==> config.mk <==
export PLATFORM = asap7
export DESIGN_NAME = psum_norm_flat
export DESIGN_NICKNAME = d
export VERILOG_FILES = /design/src/rtl/psum_norm_pkg.sv /design/src/rtl/psum_norm_if.sv /design/src/rtl/psum_norm_div.sv /design/src/rtl/psum_norm.sv /design/src/flat_wrapper.sv
export SDC_FILE = /design/constraint.sdc
export NUM_CORES = 1
export LEC_CHECK = 0
export CORE_MARGIN = 2
export CORE_UTILIZATION = 23
export CORNER = BC
export CTS_BUF_LIST = BUFx16f_ASAP7_75t_R
export CTS_CLUSTER_DIAMETER = 50
export CTS_CLUSTER_SIZE = 14
export DETAILED_ROUTE_END_ITERATION = 7
export DONT_BUFFER_PORTS = 1
export PLACE_DENSITY_LB_ADDON = 0.1
export SYNTH_ARGS = -nofsm -noshare
export SYNTH_HDL_FRONTEND = slang
export SYNTH_HIERARCHICAL = 1
export SYNTH_MINIMUM_KEEP_SIZE = 0
export SYNTH_SLANG_ARGS = --single-unit
==> constraint.sdc <==
# times in ps, capacitances in fF
create_clock -name clk -period 1240 [get_ports clk]
set_input_delay 186 -clock clk [delete_from_list [all_inputs] [get_ports clk]]
set_output_delay 186 -clock clk [all_outputs]
set_load 5 [all_outputs]
==> src/rtl/psum_norm_pkg.sv <==
// Shared definitions for the psum normalizer: FSM state encoding and the
// quotient-to-output shift helper.
package psum_norm_pkg;

    typedef enum logic [2:0] {
        IDLE,
        SUM,
        PUBLISH,
        WAIT,
        DIV,
        OUT
    } state_t;

    // Right shift that maps a full-precision quotient onto the bw-bit output scale.
    function automatic int norm_shift(input int bw, input int bw_psum);
        return bw_psum + 3 - 2 * bw;
    endfunction

    localparam int NORM_SHIFT_DEFAULT = norm_shift(8, 20);

endpackage

==> src/rtl/psum_norm_if.sv <==
// Row-in / result-out handshake bundle of the psum normalizer.
interface psum_norm_if #(
    parameter int col     = 8,
    parameter int bw      = 8,
    parameter int bw_psum = 2 * bw + 4
) ();

    logic [col*bw_psum-1:0] psum_in;
    logic                   psum_valid;
    logic                   psum_ready;
    logic [col*bw-1:0]      out_data;
    logic [col-1:0]         out_sign;
    logic                   out_valid;
    logic                   out_ready;

    modport master (
        output psum_in, psum_valid, out_ready,
        input  psum_ready, out_data, out_sign, out_valid
    );

    modport slave (
        input  psum_in, psum_valid, out_ready,
        output psum_ready, out_data, out_sign, out_valid
    );

endinterface

==> src/rtl/psum_norm_div.sv <==
// Serial restoring divider, one quotient bit per cycle; the start cycle already
// performs the first step so back-to-back divisions leave no idle cycle.
module norm_div #(
    parameter int nw = 20,
    parameter int dw = 9
) (
    input  logic          clk,
    input  logic          reset,
    input  logic          start,
    input  logic [nw-1:0] numer,
    input  logic [dw-1:0] denom,
    output logic          busy,
    output logic          done,
    output logic [nw-1:0] quot
);

    localparam int CW = $clog2(nw + 1);

    logic [dw-1:0] rem_q, rem_d;
    logic [nw-1:0] num_q, num_d;
    logic [CW-1:0] cnt_q, cnt_d;
    logic          busy_q, busy_d;
    logic [dw-1:0] rem_cur;
    logic [nw-1:0] num_cur;
    logic [dw:0]   trial;
    logic [CW-1:0] cnt_next;
    logic          step;

    // Numerator bits shift out of the top while quotient bits shift in at the bottom.
    always_comb begin
        rem_d    = rem_q;
        num_d    = num_q;
        cnt_d    = cnt_q;
        busy_d   = busy_q;
        done     = 1'b0;
        step     = start || busy_q;
        rem_cur  = start ? '0 : rem_q;
        num_cur  = start ? numer : num_q;
        trial    = {rem_cur, num_cur[nw-1]};
        cnt_next = (start ? '0 : cnt_q) + CW'(1);
        if (step) begin
            if (trial >= {1'b0, denom}) begin
                rem_d = dw'(trial - {1'b0, denom});
                num_d = {num_cur[nw-2:0], 1'b1};
            end else begin
                rem_d = trial[dw-1:0];
                num_d = {num_cur[nw-2:0], 1'b0};
            end
            cnt_d  = cnt_next;
            done   = (cnt_next == CW'(nw));
            busy_d = !done;
        end
    end

    always_ff @(posedge clk) begin
        if (!reset) begin
            rem_q  <= '0;
            num_q  <= '0;
            cnt_q  <= '0;
            busy_q <= 1'b0;
        end else begin
            rem_q  <= rem_d;
            num_q  <= num_d;
            cnt_q  <= cnt_d;
            busy_q <= busy_d;
        end
    end

    assign busy = busy_q;
    assign quot = num_d;

endmodule

==> src/rtl/psum_norm.sv <==
// Normalizes a row of signed partial sums by the combined coarse magnitude sum
// of this core and a remote core, producing saturated magnitudes plus signs.
module psum_norm
    import psum_norm_pkg::*;
#(
    parameter int col     = 8,
    parameter int bw      = 8,
    parameter int bw_psum = 2 * bw + 4
) (
    input  logic          clk,
    input  logic          reset,
    psum_norm_if.slave    bus,
    output logic [bw-1:0] sum_out,
    output logic          can_read_out,
    input  logic [bw-1:0] sum_in,
    input  logic          can_read_in,
    output logic          err
);

    localparam int SW    = bw_psum + 3;
    localparam int SHIFT = norm_shift(bw, bw_psum);
    localparam int IW    = (col > 1) ? $clog2(col) : 1;

    state_t              state_q, state_d;
    logic [bw_psum-1:0]  mag_q [col];
    logic [bw_psum-1:0]  mag_d [col];
    logic [bw_psum-1:0]  abs_v [col];
    logic [col-1:0]      sign_q, sign_d;
    logic [bw-1:0]       local_sum_q, local_sum_d;
    logic [SW-1:0]       sum_acc;
    logic [bw-1:0]       sum_out_q, sum_out_d;
    logic                can_read_out_q, can_read_out_d;
    logic                cri_prev_q, cri_prev_d;
    logic                pending_q, pending_d;
    logic                err_q, err_d;
    logic [bw:0]         den_q, den_d;
    logic [IW-1:0]       idx_q, idx_d;
    logic [bw-1:0]       res_q [col];
    logic [bw-1:0]       res_d [col];
    logic                div_start, div_busy, div_done;
    logic [bw_psum-1:0]  div_quot;
    logic                remote_toggle, pending_clear;

    function automatic logic [bw-1:0] saturate(input logic [bw_psum-1:0] q);
        logic [bw_psum-1:0] s;
        s = q >> SHIFT;
        if ((s >> bw) != '0) return '1;
        return s[bw-1:0];
    endfunction

    // The row register holds raw psums until SUM, then their magnitudes.
    always_comb begin
        for (int i = 0; i < col; i++)
            abs_v[i] = mag_q[i][bw_psum-1] ? (~mag_q[i] + bw_psum'(1)) : mag_q[i];
    end

    always_comb begin
        state_d        = state_q;
        mag_d          = mag_q;
        sign_d         = sign_q;
        local_sum_d    = local_sum_q;
        sum_out_d      = sum_out_q;
        can_read_out_d = can_read_out_q;
        den_d          = den_q;
        idx_d          = idx_q;
        res_d          = res_q;
        div_start      = 1'b0;
        pending_clear  = 1'b0;
        sum_acc        = '0;
        case (state_q)
            IDLE: begin
                if (bus.psum_valid) begin
                    for (int i = 0; i < col; i++) begin
                        mag_d[i]  = bus.psum_in[i*bw_psum +: bw_psum];
                        sign_d[i] = bus.psum_in[i*bw_psum + bw_psum - 1];
                    end
                    idx_d   = '0;
                    state_d = SUM;
                end
            end
            SUM: begin
                for (int i = 0; i < col; i++)
                    sum_acc = sum_acc + SW'(abs_v[i]);
                local_sum_d = bw'(sum_acc >> (SW - bw));
                mag_d       = abs_v;
                state_d     = PUBLISH;
            end
            PUBLISH: begin
                sum_out_d      = local_sum_q;
                can_read_out_d = ~can_read_out_q;
                state_d        = WAIT;
            end
            WAIT: begin
                if (pending_q) begin
                    den_d         = {1'b0, sum_out_q} + {1'b0, sum_in};
                    pending_clear = 1'b1;
                    state_d       = DIV;
                end
            end
            DIV: begin
                if (den_q == '0) begin
                    for (int i = 0; i < col; i++)
                        res_d[i] = (mag_q[i] == '0) ? '0 : '1;
                    state_d = OUT;
                end else begin
                    div_start = !div_busy;
                    if (div_done) begin
                        res_d[idx_q] = saturate(div_quot);
                        if (idx_q == IW'(col - 1)) begin
                            idx_d   = '0;
                            state_d = OUT;
                        end else begin
                            idx_d = idx_q + IW'(1);
                        end
                    end
                end
            end
            OUT: begin
                if (bus.out_ready) state_d = IDLE;
            end
            default: state_d = IDLE;
        endcase
    end

    // A remote toggle arriving while one is still unconsumed is an overrun.
    always_comb begin
        remote_toggle = (can_read_in != cri_prev_q);
        cri_prev_d    = can_read_in;
        pending_d     = remote_toggle | (pending_q & ~pending_clear);
        err_d         = err_q | (remote_toggle & pending_q & ~pending_clear);
    end

    always_ff @(posedge clk) begin
        if (!reset) begin
            state_q        <= IDLE;
            mag_q          <= '{default: '0};
            sign_q         <= '0;
            local_sum_q    <= '0;
            sum_out_q      <= '0;
            can_read_out_q <= 1'b0;
            cri_prev_q     <= 1'b0;
            pending_q      <= 1'b0;
            err_q          <= 1'b0;
            den_q          <= '0;
            idx_q          <= '0;
            res_q          <= '{default: '0};
        end else begin
            state_q        <= state_d;
            mag_q          <= mag_d;
            sign_q         <= sign_d;
            local_sum_q    <= local_sum_d;
            sum_out_q      <= sum_out_d;
            can_read_out_q <= can_read_out_d;
            cri_prev_q     <= cri_prev_d;
            pending_q      <= pending_d;
            err_q          <= err_d;
            den_q          <= den_d;
            idx_q          <= idx_d;
            res_q          <= res_d;
        end
    end

    norm_div #(
        .nw(bw_psum),
        .dw(bw + 1)
    ) u_div (
        .clk   (clk),
        .reset (reset),
        .start (div_start),
        .numer (mag_q[idx_q]),
        .denom (den_q),
        .busy  (div_busy),
        .done  (div_done),
        .quot  (div_quot)
    );

    for (genvar g = 0; g < col; g++) begin : g_pack
        assign bus.out_data[g*bw +: bw] = res_q[g];
    end

    assign bus.psum_ready = (state_q == IDLE);
    assign bus.out_valid  = (state_q == OUT);
    assign bus.out_sign   = sign_q;
    assign sum_out        = sum_out_q;
    assign can_read_out   = can_read_out_q;
    assign err            = err_q;

endmodule

==> src/flat_wrapper.sv <==
// flat-port wrapper written by rule: the top's interface ports become plain ports
module psum_norm_flat import psum_norm_pkg::*;
#(
    parameter int col     = 8,
    parameter int bw      = 8,
    parameter int bw_psum = 2 * bw + 4
)
  (clk, reset, sum_out, can_read_out, sum_in, can_read_in, err, bus_psum_in, bus_psum_valid, bus_out_ready, bus_psum_ready, bus_out_data, bus_out_sign, bus_out_valid);
  psum_norm_if #(.col(col), .bw(bw), .bw_psum(bw_psum)) bus_i ();
  input  logic clk;
  input  logic reset;
  output logic [bw-1:0] sum_out;
  output logic can_read_out;
  input  logic [bw-1:0] sum_in;
  input  logic can_read_in;
  output logic err;
  input wire logic [$bits(bus_i.psum_in)-1:0] bus_psum_in;
  input wire logic [$bits(bus_i.psum_valid)-1:0] bus_psum_valid;
  input wire logic [$bits(bus_i.out_ready)-1:0] bus_out_ready;
  output wire logic [$bits(bus_i.psum_ready)-1:0] bus_psum_ready;
  output wire logic [$bits(bus_i.out_data)-1:0] bus_out_data;
  output wire logic [$bits(bus_i.out_sign)-1:0] bus_out_sign;
  output wire logic [$bits(bus_i.out_valid)-1:0] bus_out_valid;
  assign bus_i.psum_in = bus_psum_in;
  assign bus_i.psum_valid = bus_psum_valid;
  assign bus_i.out_ready = bus_out_ready;
  assign bus_psum_ready = bus_i.psum_ready;
  assign bus_out_data = bus_i.out_data;
  assign bus_out_sign = bus_i.out_sign;
  assign bus_out_valid = bus_i.out_valid;
  psum_norm #(.col(col), .bw(bw), .bw_psum(bw_psum)) u_core (.clk(clk), .reset(reset), .bus(bus_i), .sum_out(sum_out), .can_read_out(can_read_out), .sum_in(sum_in), .can_read_in(can_read_in), .err(err));
endmodule
Word level (Yosys, flattened, before mapping) --
Cells that the tools add are included.
Word-level totals: latch bits 0, bits in writable memories 0, input bits 173, flip-flop bits (word level) 302, output and inout bits 84, memory bits (read-only) 0, word-level logic and storage cells 166, memories 0
Cells by class: add/subtract/negate cells 19, equality and inequality tests 15, multipliers 0, reduce and logical (&&, ||, !) cells 24, bitwise operators 16, div/mod/pow operators 0, order comparisons 3, shift-type cells 0, muxes and demuxes 58
Operators with widths (number):
- case mux 160 bit (2 select lines) | 1
- 2-to-1 mux 20 bit | 12
- adder 20 x 1 -> 20 bit (second input constant) | 8
- logical NOT 20 bit | 8
- 2-to-1 mux 160 bit | 1
- inverter 20 bit | 8
- adder 23 x 20 -> 23 bit | 6
- 2-to-1 mux 64 bit | 2
- 2-to-1 mux 8 bit | 14
- bitwise mux 64 bit | 1
- binary-select mux 20 bit (select 3 bit) | 1
- 2-to-1 mux 3 bit | 10
- demux 8 bit (select 3 bit) | 1
- adder 20 x 20 -> 21 bit | 1
- nonzero test 20 bit | 1
- 2-to-1 mux 9 bit | 2
- case mux 3 bit (6 select lines) | 1
- greater-or-equal comparator 10 x 9 -> 1 bit | 1
- 2-to-1 mux 1 bit | 10
- adder 8 x 8 -> 9 bit | 1
- equality test 3 bit (second input constant) | 3
- logical NOT 9 bit | 1
- subtractor 9 bit | 1
- AND reduction 2 bit | 4
- 24 further kinds | 36

Logic depth before layout (Yosys ltp) --
Gate-level depths: netlist of run 1.
word-level depth 20, mapped depth 20, gate-level depth less buffers 19

Modules after synthesis --
Netlist of run 1, hierarchy kept.
Modules (own cells, without submodules):
- psum_norm | instances 1, area an instance 310.131 um^2, cells each 2539
- norm_div | instances 1, area an instance 34.350 um^2, cells each 278

Worst setup path after synthesis of run 1 --
No wires, ideal clock.
kind register to register, start register u_core/mag_q[60] (netlist bit), end register u_core.local_sum_q[5], slack 630.0 ps, cell stages (with the launch flop) 19, data arrival time 594.5 ps, period minus slack after synthesis 610.0 ps, cells stage by stage DFFHQNx1 > BUFx2 > AND5x1 > AND5x1 > AND3x1 > NOR2x1 > XNOR2x2 > FAx1 > FAx1 > FAx1 > INVx1 > FAx1 > XOR2x2 > AND2x2 > AND3x1 > AND5x1 > AO21x1 > AO211x2 > AND4x1
Between the ends: word-level cells in the longest chain between the ends 7
Ends and longest elaborated chain:
- from (decl) | RTL line psum_norm.sv:25 | logic [bw_psum-1:0] mag_q [col];
- from (signal assigned) | RTL line psum_norm.sv:149 | mag_q <= mag_d;
- inverter 20 bit | RTL line psum_norm.sv:54 | abs_v[i] = mag_q[i][bw_psum-1] ? (~mag_q[i] + bw_psum'(1)) : mag_q[i];
- adder 20 x 1 -> 20 bit | RTL line psum_norm.sv:54
- 2-to-1 mux 20 bit (*) | RTL line psum_norm.sv:54
- adder 23 x 20 -> 23 bit (*) (4 in a row) | RTL line psum_norm.sv:83 | sum_acc = sum_acc + SW'(abs_v[i]);
- to (signal assigned) | RTL line psum_norm.sv:151 | local_sum_q <= local_sum_d;
- to (decl) | RTL line psum_norm.sv:29 | logic [bw-1:0] local_sum_q, local_sum_d;
Mark *: on every way between the ends. The rest lies on a longest branch, timed or not. A chain may end at the register's enable or synchronous reset.

Worst setup path after layout of run 1 --
start register u_core/mag_q[41] (netlist bit), end register u_core.local_sum_q[3]
Between the ends: word-level cells in the longest chain between the ends 6
Ends and longest elaborated chain (RTL line):
- inverter 20 bit | psum_norm.sv:54
- adder 20 x 1 -> 20 bit | psum_norm.sv:54
- 2-to-1 mux 20 bit (*) | psum_norm.sv:54
- adder 23 x 20 -> 23 bit (*) (3 in a row) | psum_norm.sv:83
Marked as above.

==> results_dict.tcl, run 1 <==
set metrics [dict create \
    status "completed" \
    hold_viol 0 \
    groute.usage.overall_pct 8.10 \
    seq_area_frac_synth_pct 25.6 \
    drtIter0Drc 591 \
    final.setup.tns_ps 0 \
    max_freq_mhz 1480 \
    cts_buffer_depth 3 \
    cp_common_cell "FAx1" \
    min_path_cells 1 \
    timing.rr.start "u_core/mag_q[41]$_SDFFE_PN0P_" \
    place.gp.congestion 0.591 \
    crit_type "register to register" \
    reg2reg_slack_ps 566 \
    m4WireLength_um 923 \
    rsz0062_at_grt "false" \
    clock-skew-final_ps 7.66 \
    vias_per_cell 8.40 \
    port_buffers 0 \
    io_pins 257 \
    postCtsSetupBuffers 0 \
    core_um2 1480 \
    critPathSlowestCell "FAx1" \
    rows 142 \
    synthFlopType "DFFHQNx1" \
    tightestPinTransition_ps 289 \
    cts_buffers 25 \
    fp.dieW_um 42.7 \
    drv_slew 0 \
    arrival_ps 733 \
    drv_cap 0 \
    grt_pass1_vias 22600 \
    drive_gt1_share_pct 29.8 \
    slew_headroom_pct 9.54 \
    setup.worst_path.end_class "register" \
    drt_wl_total_mm 12.8 \
    grt_overflow_total 0 \
    syn_to_final_growth_pct 1.81 \
    fin_crit_sh_pct 54.4 \
    ys_async_sr_fraction_pct 0 \
    grt_max_degree 222 \
    syn_area_per_cell_um2 0.122 \
    required_ps 1299 \
    holdBufCountCts 0 \
    start_util_pct 23.3 \
    dp_hpwl_mm 9.57 \
    first_pass_iters 4 \
    yosysUniqueCellTypes 46 \
    netlist_area_um2 344 \
    die_h_um 42.7 \
    drc 0 \
    antennaDiodeCount 0 \
    hp-start "u_core/u_div/rem_q[8]$_SDFFE_PN0P_" \
    post_cts_resized 0 \
    ys_seq_elements 302 \
    slowest_delay_ps 72 \
    clk_pin_slew_ps 11 \
    wl_m3_mm 6.27 \
    synthesis.nets 3111 \
    vias 25400 \
    h-tree-depth 1 \
    clk_latency_ps 66 \
    dieArea_um2 1820 \
    r2r-end "u_core/local_sum_q[3]$_SDFFE_PN0P_" \
    nets 2949 \
    crit_buf_inv 1 \
    min_path_type "register to register" \
    cts_tree "built" \
    synth_cells 2817 \
    postRouteAntennaNets 0 \
    startpoint_type "register" \
    r2r_cells 17 \
    grt_pass1_wl_mm 17.2 \
    fin_crit_ps 674 \
    m2_length_mm 5.10 \
    wl_per_cell_um 4.23 \
    path_cells "AND5x1, AND4x1, AND5x1, NOR2x1, XNOR2x2, FAx1, FAx1, FAx1, INVx1, FAx1, XOR2x2, AND2x2, AND3x1, AND5x1, AOI21x1, AO221x1, OA211x2" \
    fill_cells 6594 \
    cts.sinks 302 \
    root_buffer "BUFx16f" \
    path_delay_family "adder cells" \
    synth_warnings 34 \
    worstPathMaxFanout 7 \
    hold-path-endpoint "u_core/u_div/rem_q[8]$_SDFFE_PN0P_" \
    setup_viol 0 \
]
==> layout make-up <==
cell class                      instances  area, um^2  share of cell area, %
Clock buffer                           25        8.02                   2.29
Clock inverter                         14        1.06                  0.303
Inverter                              367        16.1                   4.58
Multi-Input combinational cell       1939         224                   63.9
Sequential cell                       302        88.1                   25.1
Tap cell                              356        10.4                   2.96
Timing Repair Buffer                   20        2.92                  0.831
==> how the worst max path moves through the flow <==
stage,to,start,cells after the start
CTS,u_core/local_sum_q[5]$_SDFFE_PN0P_,u_core/mag_q[41]$_SDFFE_PN0P_,17
global placement,u_core/local_sum_q[5]$_SDFFE_PN0P_,u_core/mag_q[41]$_SDFFE_PN0P_,17
finish,u_core/local_sum_q[3]$_SDFFE_PN0P_,u_core/mag_q[41]$_SDFFE_PN0P_,17
global route,u_core/local_sum_q[3]$_SDFFE_PN0P_,u_core/mag_q[41]$_SDFFE_PN0P_,17
floorplan,u_core/local_sum_q[5]$_SDFFE_PN0P_,u_core/mag_q[60]$_SDFFE_PN0P_,18
detailed placement,u_core/local_sum_q[3]$_SDFFE_PN0P_,u_core/mag_q[41]$_SDFFE_PN0P_,17
==> per-layer routing <==
metal / up-vias / share of wire, % / GRT usage (%)
M5: 4 / 4.0 / 1.85
M2: 15000 / 40 / 17.9
M7: - / 0 / 0
M3: 1249 / 49 / 17.0
M1: 8967 / - / -
M4: 201 / 7.2 / 2.45
M6: 0 / 0 / 0
==> cell usage in the layout (no fill, tap or decap), types with 5 or more instances in the layout <==
cell      Yosys  layout
AOI21x1      31      31
AND5x1       25      25
AO21x1      185     185
AO32x1       96      96
AO221x1      31      31
OR2x2        45      45
AND5x2        7       7
OA22x2        5       5
AND4x1       33      33
AO22x1       18      18
AND3x1      103     101
OR3x1        36      35
AOI22x1      15      15
AOI221x1     49      49
AND2x2      175     175
NAND2x1     213     212
XOR2x2       36      36
BUFx3         5      14
XNOR2x2     155     155
OA211x2     129     129
BUFx16f       0      28
DFFHQNx1    302     300
OA21x2      155     155
OAI21x1      38      38
FAx1        121     121
INVx1       367     378
MAJx2        20      20
NOR2x1      182     182
==> synth_stat cells (all sizes together), types with 3 or more instances <==
cell type  number  area, um^2
INV           367        16.1
DFFHQN        302        88.1
NAND2         213        18.6
BUF           209        16.3
AO21          187        16.4
NOR2          185        16.4
AND2          175        15.3
XNOR2         159        25.6
OA21          155        15.8
OA211         129        15.0
FA            121        24.7
AND3          103        9.01
AO32           96        11.2
AOI221         49        10.0
OR2            45        3.94
OAI21          38        4.43
OR3            36        3.15
XOR2           36        5.77
AND4           35        3.60
AND5           32        4.96
AO221          31        4.52
AOI21          31        3.62
MAJ            20        2.62
AO22           18        2.36
AOI22          15        2.19
OA22            5       0.729
NAND3           4       0.642
OA31            4       0.875
OAI22           4       0.583
AOI211          3       0.525
OR4             3       0.306
==> cells by family (layout without fill, tap and decap cells) <==
logic type | Yosys count | in the layout | synth area share, %
buffers and inverters | 576 | 426 | 9.40
and+or+nand+nor | 834 | 834 | 22.1
AOI/OAI and AO/OA | 769 | 769 | 25.9
adders and majority gates | 141 | 141 | 7.93
DFF | 302 | 302 | 25.6
xor gates and xnor gates | 195 | 195 | 9.10
==> worst register-to-register path: cells and delay by family, from the launching register on <==
family                   cells  stage delay, ps
AO/OA/AOI/OAI                3              74
AND/OR/NAND/NOR              7             209
buffers and inverters        1              16
XOR/XNOR                     2              68
flip-flops                   1              57
adder cells (fa/ha/maj)      4             245
==> through the flow <==
| step | hold WS [ps] | cell area (um^2) | setup slack (ps) | cells | utilization [%] |
|---|---|---|---|---|---|
| floorplan | 36.5 | 344 | 630 | 2817 | - |
| detailed placement | 38.6 | 341 | 563 | 2981 | 23.0 |
| CTS | 38.9 | 350 | 555 | 3020 | 23.6 |
| finish | 38.4 | 351 | 566 | 3023 | 23.7 |
| global placement | 37.7 | 341 | 561 | 2981 | 23.0 |
| global route | 39.9 | 351 | 543 | 3023 | 23.7 |
==> flip-flops by register name, summed over array words and instances (netlist names) <==
name	count
u_core/sum_out	8
u_core/cri_prev_q	1
u_core/bus.out_sign	8
u_core/local_sum_q	8
u_core/can_read_out	1
u_core/err	1
u_core/mag_q	160
u_core/u_div/num_q	20
u_core/u_div/rem_q	9
u_core/u_div/busy	1
u_core/pending_q	1
u_core/den_q	9
u_core/u_div/cnt_q	5
u_core/state_q	3
u_core/bus.out_data	64
u_core/idx_q	3
Power of run 1 is left out: the tool's default activity adds up to more than one toggle a clock period on the data nets, which glitch-free logic cannot reach.
==> run 2: changes to the inputs <==
==> constraint.sdc (replaced) <==
# times in ps, capacitances in fF
create_clock -name clk -period 690 [get_ports clk]
set_input_delay 103.5 -clock clk [delete_from_list [all_inputs] [get_ports clk]]
set_output_delay 103.5 -clock clk [all_outputs]
set_load 5 [all_outputs]
==> results_dict.tcl, run 2 (synthesized netlist as in run 1, its figures left out) <==
set metrics [dict create \
    groute.usage.overall_pct 8.07 \
    nets 2970 \
    dp.cells 3003 \
    rows 142 \
    final_common_cell "INVx1" \
    grt_max_degree 222 \
    tightestPinTransition_ps 319 \
    antennaDiodeCount 0 \
    port_buffers 0 \
    largest_reg_flops 160 \
    grt_overflow_total 0 \
    drv_slew 0 \
    h-tree-depth 1 \
    setup.worst_path.end_class "register" \
    cts_buffers 25 \
    drtIter0Drc 520 \
    fill_cells 6532 \
    required_ps 743 \
    crit_type "register to register" \
    setup_viol 0 \
    dieArea_um2 1820 \
    post_cts_resized 0 \
    vias 25400 \
    worstPathMaxFanout 7 \
    critPathSlowestCell "FAx1" \
    drc 0 \
    place.gp.congestion 0.585 \
    clk_latency_ps 67 \
    top_register "u_core/mag_q" \
    hold_viol 0 \
    startpoint_type "register" \
    cp_common_cell "FAx1" \
    path_cells "AND5x1, AND5x1, AND3x1, NOR2x1, XNOR2x2, FAx1, FAx1, FAx1, INVx1, FAx1, XOR2x2, AND2x2, AND3x1, AND5x1, AO21x1, AO211x2, AND4x1" \
    crit_buf_inv 1 \
    drt_wl_total_mm 12.7 \
    wl_per_cell_um 4.19 \
    max_freq_mhz 1540 \
    final.setup.tns_ps 0 \
    holdBufCountCts 0 \
    first_pass_iters 4 \
    postRouteAntennaNets 0 \
    arrival_ps 703 \
    final-seq-area_um2 88.1 \
    postCtsSetupBuffers 0 \
    slowest_delay_ps 71 \
    die_h_um 42.7 \
    slew_headroom_pct 0.228 \
    fp.dieW_um 42.7 \
    drive_gt1_share_pct 30.4 \
    drv_cap 0 \
    root_buffer "BUFx16f" \
    fin_crit_sh_pct 94.2 \
    status "completed" \
    clk_pin_slew_ps 12 \
    grt_pass1_wl_mm 17.2 \
    core_um2 1480 \
    grt_pass1_vias 22700 \
    syn_to_final_growth_pct 2.34 \
    cts.sinks 302 \
    layout_common_cells "INVx1, DFFHQNx1, NAND2x1, AO21x1, NOR2x1" \
    io_pins 257 \
    start_util_pct 23.3 \
    clock-skew-final_ps 7.82 \
    fin_crit_ps 650 \
    min_path_type "register to register" \
    holdWs_ps 38.2 \
    multi_input_comb_area_um2 224 \
    fin_cells 3044 \
    cts_buffer_depth 3 \
    dp_hpwl_mm 9.65 \
    path_delay_family "simple AND/OR/NAND/NOR gates" \
    vias_per_cell 8.33 \
    rsz0062_at_grt "false" \
    cts_tree "built" \
]
-- run 2: cell count changes in the layout (fill, tap and decap cells not counted) --
cell	before	now
BUFx16f	28	27
BUFx3	14	32
BUFx6f	2	6
-- run 2: metrics by stage --
| step | setup slack (ps) | util [%] | instance area [um^2] |
|---|---|---|---|
| 2_1_floorplan | 80.0 | - | 344 |
| 4_1_cts | 36.9 | 23.8 | 352 |
| 6_report | 39.8 | 23.8 | 353 |
| 3_5_place_dp | 39.6 | 23.2 | 343 |
| 5_1_grt | 18.5 | 23.8 | 353 |
| 3_3_place_gp | 39.8 | 23.2 | 343 |
-- run 2: final timing paths --
kind	startpoint	to	slack, ps	cells after the start
min reg2reg	u_core/u_div/rem_q[8]$_SDFFE_PN0P_	u_core/u_div/rem_q[8]$_SDFFE_PN0P_	38	1
max	u_core/mag_q[62]$_SDFFE_PN0P_	u_core/local_sum_q[5]$_SDFFE_PN0P_	40	17
max reg2reg	u_core/mag_q[62]$_SDFFE_PN0P_	u_core/local_sum_q[5]$_SDFFE_PN0P_	40	17
min	u_core/u_div/rem_q[8]$_SDFFE_PN0P_	u_core/u_div/rem_q[8]$_SDFFE_PN0P_	38	1
-- run 2: worst reg2reg max path, stage by stage (launching register included) --
cell,delay [ps]
DFFHQNx1,55
AND5x1,47
AND5x1,45
AND3x1,33
NOR2x1,12
XNOR2x2,28
FAx1,47
FAx1,60
FAx1,42
INVx1,16
FAx1,71
XOR2x2,40
AND2x2,18
AND3x1,21
AND5x1,34
AO21x1,23
AO211x2,25
AND4x1,21
-- run 2: cell type report --
| class | count | area share [%] |
|---|---|---|
| tap | 356 | 2.94 |
| multi-input combinational | 1939 | 63.6 |
| timing repair buffer | 41 | 1.35 |
| clock buffer | 25 | 2.27 |
| sequential | 302 | 25.0 |
| inverter | 367 | 4.56 |
| clock inverter | 14 | 0.302 |
-- run 2: routing by layer --
layer	part of all wire (%)	global-route usage (%)	wire, um	vias up
M1	-	-	-	9007
M2	39	17.5	5010	15000
M3	48	16.6	6120	1159
M4	7.8	2.76	995	231
M5	4.9	2.31	625	6
M6	0	0	0	0
M7	0	0	0	-
Power of run 2 is left out for the same reason.
==> run 3: changes to the inputs <==
--- a/config.mk
+++ b/config.mk
@@ -13,7 +13,9 @@
 export CTS_CLUSTER_SIZE = 14
 export DETAILED_ROUTE_END_ITERATION = 7
 export DONT_BUFFER_PORTS = 1
+export MAX_ROUTING_LAYER = M5
 export PLACE_DENSITY_LB_ADDON = 0.1
+export RECOVER_POWER = 100
 export SYNTH_ARGS = -nofsm -noshare
 export SYNTH_HDL_FRONTEND = slang
 export SYNTH_HIERARCHICAL = 1
==> results_dict.tcl, run 3 (synthesized netlist as in run 1, its figures left out) <==
set metrics [dict create \
    nets 2970 \
    multi_input_comb_area_um2 224 \
    port_buffers 0 \
    largest_reg_flops 160 \
    vias 25000 \
    r2r_cells 18 \
    syn_to_final_growth_pct 1.90 \
    dp_hpwl_mm 9.61 \
    critPathSlowestCell "FAx1" \
    rsz0062_at_grt "false" \
    die_h_um 42.7 \
    cts_buffers 25 \
    postCtsSetupBuffers 0 \
    groute.usage.overall_pct 10.4 \
    cts_tree "built" \
    dp_slack_ps 39.1 \
    drc 0 \
    fin_crit_sh_pct 95.1 \
    required_ps 740 \
    clk_pin_slew_ps 12 \
    root_buffer "BUFx16f" \
    hp-start "can_read_in" \
    final_common_cell "INVx1" \
    drt_wl_total_mm 12.7 \
    crit_type "register to register" \
    h-tree-depth 1 \
    arrival_ps 707 \
    final.setup.tns_ps 0 \
    drive_gt1_share_pct 30.2 \
    slowest_delay_ps 68 \
    cts.sinks 302 \
    hold_viol 0 \
    status "finished, violations left" \
    top_register "u_core/mag_q" \
    clk_latency_ps 70 \
    cts_buffer_depth 3 \
    rows 142 \
    max_freq_mhz 1520 \
    min_path_type "input port to register" \
    vias_per_cell 8.22 \
    place.gp.congestion 0.637 \
    first_pass_iters 4 \
    wl_per_cell_um 4.18 \
    fp.dieW_um 42.7 \
    layout_common_cells "INVx1, DFFHQNx1, NAND2x1, AO21x1, NOR2x1" \
    setup.worst_path.end_class "register" \
    critPathLaunch "u_core/mag_q[100]$_SDFFE_PN0P_" \
    violations "max-capacitance violations, max-slew violations" \
    grt_pass1_wl_mm 17.1 \
    fill_cells 6567 \
    drtIter0Drc 473 \
    fin_crit_ps 656 \
    setup_slack_ps 33.7 \
    postRouteAntennaNets 0 \
    grt_max_degree 222 \
    slew_headroom_pct -36.8 \
    grt_pass1_vias 22500 \
    holdBufCountCts 0 \
    core_um2 1480 \
    setup_viol 0 \
    startpoint_type "register" \
    drv_slew 232 \
    post_cts_resized 0 \
    antennaDiodeCount 0 \
    io_pins 257 \
    dieArea_um2 1820 \
    final-seq-area_um2 88.1 \
    clock-skew-final_ps 11.6 \
    drv_cap 2 \
    worstPathMaxFanout 7 \
    start_util_pct 23.3 \
    timing.rr.start "u_core/mag_q[100]$_SDFFE_PN0P_" \
    tightestPinTransition_ps 438 \
    path_cells "AND5x1, AND4x1, AND4x1, AO21x1, XNOR2x2, FAx1, INVx1, FAx1, FAx1, INVx1, FAx1, XOR2x2, AND2x2, AND4x1, AO32x1, AO21x1, AO211x2, AND4x1" \
    min_path_cells 1 \
    grt_overflow_total 0 \
    holdWs_ps 38.0 \
]
run 3: changes by cell type in the layout (fill, tap and decap cells not counted), moves of 2 or more:
cell,previous run,this run
BUFx16f,27,25
BUFx6f,6,2
BUFx2,0,12
BUFx3,32,27
run 3: layout make-up:
| class | instances | area share, % |
|---|---|---|
| Sequential cell | 302 | 25.1 |
| Clock inverter | 14 | 0.303 |
| Clock buffer | 25 | 2.28 |
| Timing Repair Buffer | 41 | 1.01 |
| Multi-Input combinational cell | 1939 | 63.8 |
| Tap cell | 356 | 2.96 |
| Inverter | 367 | 4.57 |
run 3: per-layer routing:
metal	wire (um)	track usage (%)
M2	4860	17.0
M3	6160	16.7
M4	1150	3.40
M5	542	1.92
M6	0	-
M7	0	-
run 3: worst paths after layout:
kind / slack [ps] / endpoint
worst max-delay path: 34 / u_core/local_sum_q[5]$_SDFFE_PN0P_
worst min-delay path: 38 / u_core/cri_prev_q$_SDFF_PN0_
worst max register to register: 34 / u_core/local_sum_q[5]$_SDFFE_PN0P_
worst min register to register: 39 / u_core/u_div/rem_q[8]$_SDFFE_PN0P_
run 3: metrics by stage:
stage               cells  util (%)  instance area, um^2
global placement     3003      23.2                  343
CTS                  3042      23.8                  352
global route         3044      23.7                  351
finish               3044      23.7                  351
detailed placement   3003      23.2                  343
floorplan            2817         -                  344
run 3: worst max-delay path, delay by kind of cell, from the launching register on:
kind	cells	cell delay, ps
AOI/OAI and AO/OA	4	86
xor gates and xnor gates	2	67
adders and majority gates	4	222
buffers and inverters	2	33
DFF	1	57
and+or+nand+nor	6	169
Power of run 3 is left out for the same reason.
